`config.mk`:
```
export PLATFORM = asap7
export DESIGN_NAME = multicycle_alu
export DESIGN_NICKNAME = d
export VERILOG_FILES = /design/src/rtl/multicycle_alu.sv
export SDC_FILE = /design/constraint.sdc
export NUM_CORES = 1
export LEC_CHECK = 0
export BUFFER_PORTS_ARGS = -buffer_cell BUFx2_ASAP7_75t_R
export CORE_UTILIZATION = 47
export CORNER = BC
export CTS_CLUSTER_DIAMETER = 10
export DETAILED_ROUTE_END_ITERATION = 10
export HOLD_SLACK_MARGIN = 6.0
export PLACE_DENSITY = 0.66
export RECOVER_POWER = 50
export SYNTH_ARGS = -nofsm -noshare
export SYNTH_HDL_FRONTEND = slang
export SYNTH_SLANG_ARGS = --single-unit
```
`constraint.sdc`:
```
# times in ps, capacitances in fF
create_clock -name clk -period 641 [get_ports clk]
set_input_delay 128.2 -clock clk [delete_from_list [all_inputs] [get_ports clk]]
set_output_delay 128.2 -clock clk [all_outputs]
set_load 2 [all_outputs]
```
`src/rtl/multicycle_alu.sv`:
```
// Registered EX-stage ALU with a start/done handshake. Logic, add/sub, compare and
// shift ops finish in one cycle; unsigned multiply and divide iterate one bit per cycle.
module multicycle_alu #(
   parameter int WIDTH = 32
) (
   input  logic             clk,
   input  logic             rst,
   input  logic             start,
   input  logic [3:0]       AluCtrl,
   input  logic [WIDTH-1:0] input1,
   input  logic [WIDTH-1:0] input2,
   output logic             ready,
   output logic             done,
   output logic [WIDTH-1:0] result,
   output logic [WIDTH-1:0] hi,
   output logic             zero,
   output logic             carry,
   output logic             overflow
);
   localparam int SHW = $clog2(WIDTH);
   localparam int CW  = $clog2(WIDTH) + 1;

   localparam logic [3:0] OP_AND  = 4'b0000;
   localparam logic [3:0] OP_OR   = 4'b0001;
   localparam logic [3:0] OP_XOR  = 4'b0011;
   localparam logic [3:0] OP_ADD  = 4'b0010;
   localparam logic [3:0] OP_SUB  = 4'b0110;
   localparam logic [3:0] OP_SLTU = 4'b0111;
   localparam logic [3:0] OP_SLT  = 4'b1111;
   localparam logic [3:0] OP_SLL  = 4'b1100;
   localparam logic [3:0] OP_SRL  = 4'b1101;
   localparam logic [3:0] OP_SRA  = 4'b1110;
   localparam logic [3:0] OP_MULU = 4'b1000;
   localparam logic [3:0] OP_DIVU = 4'b1001;

   typedef enum logic [1:0] {IDLE, RUN, DONE} state_t;

   state_t           state_reg, state_next;
   logic [CW-1:0]    count_reg, count_next;
   logic [WIDTH-1:0] acc_reg, acc_next;
   logic [WIDTH-1:0] q_reg, q_next;
   logic [WIDTH-1:0] a_reg, a_next;
   logic [WIDTH-1:0] b_reg, b_next;
   logic             mul_reg, mul_next;
   logic [WIDTH-1:0] result_reg, result_next;
   logic [WIDTH-1:0] hi_reg, hi_next;
   logic             zero_reg, zero_next;
   logic             carry_reg, carry_next;
   logic             ovf_reg, ovf_next;

   // Single-cycle datapath, fed straight from the ports on the accept edge
   logic             sub;
   logic [WIDTH-1:0] b_eff;
   logic [WIDTH:0]   sum;
   logic [SHW-1:0]   sh;
   logic [WIDTH-1:0] alu_res;
   logic             alu_carry;
   logic             alu_ov;

   always_comb begin
      sub       = (AluCtrl == OP_SUB);
      b_eff     = sub ? ~input2 : input2;
      sum       = {1'b0, input1} + {1'b0, b_eff} + {{WIDTH{1'b0}}, sub};
      sh        = input2[SHW-1:0];
      alu_res   = '0;
      alu_carry = 1'b0;
      alu_ov    = 1'b0;
      case (AluCtrl)
         OP_AND:  alu_res = input1 & input2;
         OP_OR:   alu_res = input1 | input2;
         OP_XOR:  alu_res = input1 ^ input2;
         OP_ADD, OP_SUB: begin
            alu_res   = sum[WIDTH-1:0];
            alu_carry = sum[WIDTH];
            alu_ov    = (input1[WIDTH-1] == b_eff[WIDTH-1]) && (sum[WIDTH-1] != input1[WIDTH-1]);
         end
         OP_SLTU: alu_res = {{(WIDTH-1){1'b0}}, (input1 < input2)};
         OP_SLT:  alu_res = {{(WIDTH-1){1'b0}}, ($signed(input1) < $signed(input2))};
         OP_SLL:  alu_res = input1 << sh;
         OP_SRL:  alu_res = input1 >> sh;
         OP_SRA:  alu_res = $unsigned($signed(input1) >>> sh);
         default: alu_res = '0;
      endcase
   end

   // One iteration step; acc/q hold {hi,lo} of the product or {remainder,quotient}
   logic [WIDTH:0]   mul_sum;
   logic [WIDTH:0]   div_shift;
   logic             div_ge;
   logic [WIDTH-1:0] div_diff;
   logic [WIDTH-1:0] it_acc;
   logic [WIDTH-1:0] it_q;

   always_comb begin
      mul_sum   = {1'b0, acc_reg} + {1'b0, (q_reg[0] ? a_reg : {WIDTH{1'b0}})};
      div_shift = {acc_reg, q_reg[WIDTH-1]};
      div_ge    = (div_shift >= {1'b0, b_reg});
      div_diff  = div_shift[WIDTH-1:0] - b_reg;
      if (mul_reg) begin
         it_acc = mul_sum[WIDTH:1];
         it_q   = {mul_sum[0], q_reg[WIDTH-1:1]};
      end else begin
         it_acc = div_ge ? div_diff : div_shift[WIDTH-1:0];
         it_q   = {q_reg[WIDTH-2:0], div_ge};
      end
   end

   always_comb begin
      state_next  = state_reg;
      count_next  = count_reg;
      acc_next    = acc_reg;
      q_next      = q_reg;
      a_next      = a_reg;
      b_next      = b_reg;
      mul_next    = mul_reg;
      result_next = result_reg;
      hi_next     = hi_reg;
      zero_next   = zero_reg;
      carry_next  = carry_reg;
      ovf_next    = ovf_reg;
      case (state_reg)
         IDLE: begin
            if (start) begin
               if (AluCtrl == OP_MULU || AluCtrl == OP_DIVU) begin
                  mul_next   = (AluCtrl == OP_MULU);
                  a_next     = input1;
                  b_next     = input2;
                  acc_next   = '0;
                  q_next     = (AluCtrl == OP_MULU) ? input2 : input1;
                  count_next = CW'(WIDTH);
                  state_next = RUN;
               end else begin
                  result_next = alu_res;
                  hi_next     = '0;
                  zero_next   = (alu_res == '0);
                  carry_next  = alu_carry;
                  ovf_next    = alu_ov;
                  state_next  = DONE;
               end
            end
         end
         RUN: begin
            count_next = count_reg - 1'b1;
            acc_next   = it_acc;
            q_next     = it_q;
            if (count_reg == CW'(1)) begin
               result_next = it_q;
               hi_next     = it_acc;
               zero_next   = (it_q == '0);
               carry_next  = 1'b0;
               ovf_next    = 1'b0;
               state_next  = DONE;
            end
         end
         DONE:    state_next = IDLE;
         default: state_next = IDLE;
      endcase
   end

   always_ff @(posedge clk or posedge rst) begin
      if (rst) begin
         state_reg  <= IDLE;
         count_reg  <= '0;
         acc_reg    <= '0;
         q_reg      <= '0;
         a_reg      <= '0;
         b_reg      <= '0;
         mul_reg    <= 1'b0;
         result_reg <= '0;
         hi_reg     <= '0;
         zero_reg   <= 1'b0;
         carry_reg  <= 1'b0;
         ovf_reg    <= 1'b0;
      end else begin
         state_reg  <= state_next;
         count_reg  <= count_next;
         acc_reg    <= acc_next;
         q_reg      <= q_next;
         a_reg      <= a_next;
         b_reg      <= b_next;
         mul_reg    <= mul_next;
         result_reg <= result_next;
         hi_reg     <= hi_next;
         zero_reg   <= zero_next;
         carry_reg  <= carry_next;
         ovf_reg    <= ovf_next;
      end
   end

   assign ready    = (state_reg == IDLE);
   assign done     = (state_reg == DONE);
   assign result   = result_reg;
   assign hi       = hi_reg;
   assign zero     = zero_reg;
   assign carry    = carry_reg;
   assign overflow = ovf_reg;
endmodule
```
==> results.sh, run 1 <==
export IMPL_io_buffer_count=139
export IMPL_crit_required_ps=689
export IMPL_clk_latency_ps=66
export IMPL_highest_layer="M7"
export IMPL_cp_arrival_ps=550
export IMPL_via_per_inst=9.07
export IMPL_io_pins=140
export IMPL_yosys_warnings=1
export IMPL_post_cts_resized=0
export IMPL_slew_headroom=-0.0526
export IMPL_cts_made_buffers=13
export IMPL_synth_seq_cells=204
export IMPL_yosys_top_cells_area="DFFASRHQNx1 21%, AO21x1 9.1%, XNOR2x2 8.6%"
export IMPL_die_h_um=30.3
export IMPL_worstSetupPathType="input port to flip-flop"
export IMPL_yosysTopAreaCellShare=0.206
export IMPL_async_reset_ff_frac=1.00
export IMPL_worst_path_max_fanout=19
export IMPL_hold_viol=0
export IMPL_antennaDiodeCount=0
export IMPL_final_cell_area_um2=391
export IMPL_die_area_um2=917
export IMPL_tns_ps=0
export IMPL_path_clk_slew_ps=15
export IMPL_cts_setup_buffers=0
export IMPL_worst_slack_ps=139
export IMPL_synthCells=3142
export IMPL_cap_viol_max_count=1
export IMPL_seq_area_frac_synth=0.206
export IMPL_fmax_ghz=1.99
export IMPL_grt_pass1_wl_um=16700
export IMPL_drtIter0Drc=1016
export IMPL_crit_slowest_cell="XOR2x2"
export IMPL_wl_m3_um=5820
export IMPL_cts_tree="built"
export IMPL_setup_violations=0
export IMPL_fin_crit_ps=502
export IMPL_hp_class="flip-flop to flip-flop"
export IMPL_synth_cell_types=58
export IMPL_vias=32200
export IMPL_min_period_over_period=0.783
export IMPL_rows=104
export IMPL_start_kind="input port"
export IMPL_wl_um=11700
export IMPL_htreeDepth=1
export IMPL_start_util=0.474
export IMPL_clock_skew_ps=8.80
export IMPL_final_common_cell="AO21x1"
export IMPL_status="finished, violations left"
export IMPL_drc=0
export IMPL_violations="capacitance limit, slew limit"
export IMPL_final_nets=3357
export IMPL_hold_buffers=0
export IMPL_worst_pin_slew_ps=337
export IMPL_layout_common_cells="391 x AO21x1, 249 x INVx1, 243 x AND2x2"
export IMPL_syn_area_um2=376
export IMPL_ir_drop_mv=1.96
export IMPL_drive_gt1_frac=0.396
export IMPL_syn_area_per_cell_um2=0.120
export IMPL_finalPower_mw=1.20
export IMPL_yosysTopAreaCell="DFFASRHQNx1"
export IMPL_synthFlopType="DFFASRHQNx1"
export IMPL_cts_buffer_depth=3
export IMPL_syn_to_final_growth_pct=4.11
export IMPL_drtPass1Iterations=6
export IMPL_crit_top_cell="AND4x1"
export IMPL_track_usage=0.146
export IMPL_die_w_um=30.3
export IMPL_ff2ff_path_depth=14
export IMPL_grt_pass1_vias=27300
export IMPL_grt_max_degree=75
export IMPL_rsz0062_at_grt="no"
export IMPL_p_per_area_nw_per_um2=3070
export IMPL_core_area_um2=793
export IMPL_placed_area_um2=386
export IMPL_dp_hpwl_um=9130
export IMPL_overflow=0
export IMPL_p_leak_nw=265
export IMPL_hold_depth=1
export IMPL_crit_path_end_kind="flip-flop"
export IMPL_avgRoutedWirePerCell_um=3.28
export IMPL_wl_m2_um=3880
export IMPL_cp_cell_sequence="BUFx2 > INVx3 > AND4x2 > XNOR2x2 > FAx1 > XOR2x2 > XNOR2x2 > NAND2x1 > AND4x1 > OA211x2 > AND4x1 > AND5x1 > AND5x1 > AND5x1 > AND4x1 > AND4x1 > AO32x2"
export IMPL_globalplace_congestion=0.729
export IMPL_cts_root_buf="BUFx8"
export IMPL_place_ws_ps=82.7
export IMPL_numClockSinks=204
export IMPL_m4RoutedLength_um=1460
export IMPL_cpPeakStageDelay_ps=33
export IMPL_final_antenna_net_count=0
export IMPL_slew_violations=49
## path summary, 6_finish.rpt
path | slack, ps | startpoint | endpoint
max in group asynchronous | 310 | rst | acc_reg[6]
min in group asynchronous | 150 | rst | result[13]
max reg2reg | 178 | q_reg[0] | hi[29]
max | 139 | AluCtrl[3] | zero
min reg2reg | 38 | hi[13] | hi[13]
min | 38 | hi[13] | hi[13]
## kinds of logic (layout without fill, tap and decap cells)
kind of cell	after synthesis	after routing	synth area share
AO/OA/AOI/OAI	1185	1185	0.357
XOR/XNOR	245	245	0.105
adder cells (fa/ha/maj)	41	41	0.0149
buffers and inverters	516	460	0.0865
flip-flops	204	204	0.206
other	1	204	0.000116
AND/OR/NAND/NOR	950	950	0.231
## synthesized netlist by cell type, drive strengths merged (59+ instances only)
| library cell | instances |
|---|---|
| AO21 | 391 |
| OA211 | 156 |
| OR2 | 108 |
| AND3 | 105 |
| XNOR2 | 207 |
| AOI21 | 76 |
| OA21 | 231 |
| OAI21 | 59 |
| AND2 | 244 |
| OR3 | 88 |
| DFFASRHQN | 204 |
| BUF | 261 |
| NOR2 | 113 |
| INV | 255 |
| NAND2 | 190 |
## critical path: cells and delay by family
family,cells,cell delay [ps]
xor gates and xnor gates,3,87
adders and majority gates,1,25
buffers and inverters,2,41
AOI/OAI and AO/OA,2,41
and+or+nand+nor,9,223
## routing by layer
metal  GRT usage  vias up
M7       0.00494        -
M6      0.000203       14
M5        0.0362       15
M4        0.0259      310
M3         0.307     2759
M2         0.335    17900
M1             -    11200
## power breakdown
group          leakage, nW  switching (mW)  internal [mW]
sequential            24.3               0          0.355
combinational          236           0.266          0.211
clock                 4.50           0.195          0.176
total                  265           0.461          0.741
## cell type report
cell class	instances	area [um^2]
well taps	261	7.61
clock buffers	13	3.73
inverters	255	11.3
clock inverters	8	1.79
multi-input cells	2421	266
repair buffers	184	14.5
tie cells	204	8.92
fillers	4222	402
flip-flops and latches	204	77.3
## stage by stage
step,hold slack [ps],instances,utilization
finish,38.2,3550,0.493
global route,38.8,3550,0.493
CTS,38.4,3550,0.493
detailed placement,38.3,3529,0.486
global placement,38.3,3529,0.486
floorplan,36.9,3345,-
(Power assumes the default switching activity.)
==> run 2: changes to the inputs <==
==> constraint.sdc (replaced) <==
# times in ps, capacitances in fF
create_clock -name clk -period 500 [get_ports clk]
set_input_delay 100 -clock clk [delete_from_list [all_inputs] [get_ports clk]]
set_output_delay 100 -clock clk [all_outputs]
set_load 2 [all_outputs]
==> results.sh, run 2 (synthesized netlist as in run 1, its figures left out) <==
export IMPL_status="finished, violations left"
export IMPL_violations="capacitance limit, slew limit"
export IMPL_final_antenna_net_count=0
export IMPL_crit_path_end_kind="flip-flop"
export IMPL_cpPeakStageDelay_ps=47
export IMPL_avgRoutedWirePerCell_um=3.25
export IMPL_drtPass1Iterations=4
export IMPL_path_clk_slew_ps=17
export IMPL_multiInputGateArea_um2=266
export IMPL_p_per_area_nw_per_um2=3920
export IMPL_m4RoutedLength_um=1500
export IMPL_grt_pass1_vias=27800
export IMPL_drc=0
export IMPL_final_nets=3438
export IMPL_rows=104
export IMPL_die_w_um=30.3
export IMPL_cp_cell_sequence="BUFx2 > INVx1 > AND4x2 > BUFx6f > BUFx3 > XNOR2x2 > AO32x1 > AO21x1 > AO21x1 > AO32x1 > OR3x1 > XNOR2x2 > OA21x2 > AND4x1 > AO32x2"
export IMPL_min_period_over_period=0.888
export IMPL_die_area_um2=917
export IMPL_io_pins=140
export IMPL_drive_gt1_frac=0.410
export IMPL_regArea_um2=77.3
export IMPL_slew_violations=77
export IMPL_io_buffer_count=139
export IMPL_cp_arrival_ps=490
export IMPL_crit_required_ps=545
export IMPL_rsz0062_at_grt="no"
export IMPL_post_cts_resized=0
export IMPL_antennaDiodeCount=0
export IMPL_worst_path_max_fanout=41
export IMPL_setup_violations=0
export IMPL_crit_buf_inv=4
export IMPL_hold_buffers=0
export IMPL_wl_m3_um=5930
export IMPL_dp_hpwl_um=9420
export IMPL_cts_root_buf="BUFx8"
export IMPL_htreeDepth=1
export IMPL_cts_tree="built"
export IMPL_ir_drop_mv=2.55
export IMPL_overflow=0
export IMPL_layout_common_cells="391 x AO21x1, 249 x INVx1, 243 x AND2x2"
export IMPL_grt_max_degree=77
export IMPL_drtIter0Drc=1035
export IMPL_vias=32300
export IMPL_worst_pin_slew_ps=531
export IMPL_wl_m2_um=3880
export IMPL_globalplace_congestion=0.696
export IMPL_syn_to_final_growth_pct=6.02
export IMPL_die_h_um=30.3
export IMPL_fillers=4282
export IMPL_fin_util=0.502
export IMPL_slew_headroom=-0.659
export IMPL_via_per_inst=8.90
export IMPL_r2r_slack_ps=65
export IMPL_final_common_cell="AO21x1"
export IMPL_core_area_um2=793
export IMPL_tns_ps=0
export IMPL_finalPower_mw=1.56
export IMPL_track_usage=0.148
export IMPL_cts_made_buffers=12
export IMPL_numClockSinks=204
export IMPL_wl_um=11800
export IMPL_fin_crit_ps=444
export IMPL_cap_viol_max_count=1
export IMPL_placed_cells=3611
export IMPL_hp_class="flip-flop to flip-flop"
export IMPL_clock_skew_ps=7.38
export IMPL_start_util=0.474
export IMPL_worstSetupPathType="input port to flip-flop"
export IMPL_grt_pass1_wl_um=16900
export IMPL_start_kind="input port"
export IMPL_fmax_ghz=2.25
export IMPL_fin_cells=3631
export IMPL_cts_buffer_depth=3
export IMPL_crit_slowest_cell="BUFx3"
export IMPL_cts_setup_buffers=0
export IMPL_crit_family="compound AO/OA/AOI/OAI gates"
export IMPL_hold_viol=0
export IMPL_clk_latency_ps=63
export IMPL_p_leak_nw=272
-- run 2: changes by cell type in the layout (fill, tap and decap cells not counted), sizes merged --
cell     change
BUF         +86
INV          -1
CKINVDC      -4
-- run 2: path summary, 6_finish.rpt --
path | start | endpoint | depth (start not counted)
min in group asynchronous | rst | acc_reg[30] | 2
setup reg to reg | q_reg[0] | hi[28] | 15
hold / removal | hi[13] | hi[13] | 1
setup / recovery | AluCtrl[0] | zero | 15
max in group asynchronous | rst | hi[5] | 3
hold reg to reg | hi[13] | hi[13] | 1
-- run 2: layout make-up --
class,count,share of cell area
well taps,261,0.0191
flip-flops and latches,204,0.194
tie cells,204,0.0224
multi-input cells,2421,0.668
inverters,255,0.0284
repair buffers,266,0.0565
clock inverters,3,0.000732
clock buffers,17,0.0110
-- run 2: report_power, final --
part	switching (mW)	leakage (nW)	internal, mW
Sequential	0	24.3	0.454
Combinational	0.349	244	0.285
Clock	0.226	4.52	0.248
Total	0.575	272	0.987
-- run 2: per-stage QoR --
stage | cell area (um^2) | setup WS, ps | hold slack, ps
3_5_place_dp | 394 | 4.93 | 38.6
4_1_cts | 399 | 66.9 | 38.7
2_1_floorplan | 385 | -26.9 | 36.9
6_report | 398 | 55.8 | 38.5
3_3_place_gp | 394 | 4.55 | 37.9
5_1_grt | 398 | 57.7 | 39.3
-- run 2: per-layer routing --
layer | share of wire | GRT usage | vias to the layer above
M1 | - | - | 11300
M2 | 0.33 | 0.328 | 18000
M3 | 0.50 | 0.317 | 2712
M4 | 0.13 | 0.0331 | 329
M5 | 0.040 | 0.0377 | 8
M6 | 0.00051 | 0 | 2
M7 | 0.00051 | 0.000663 | -
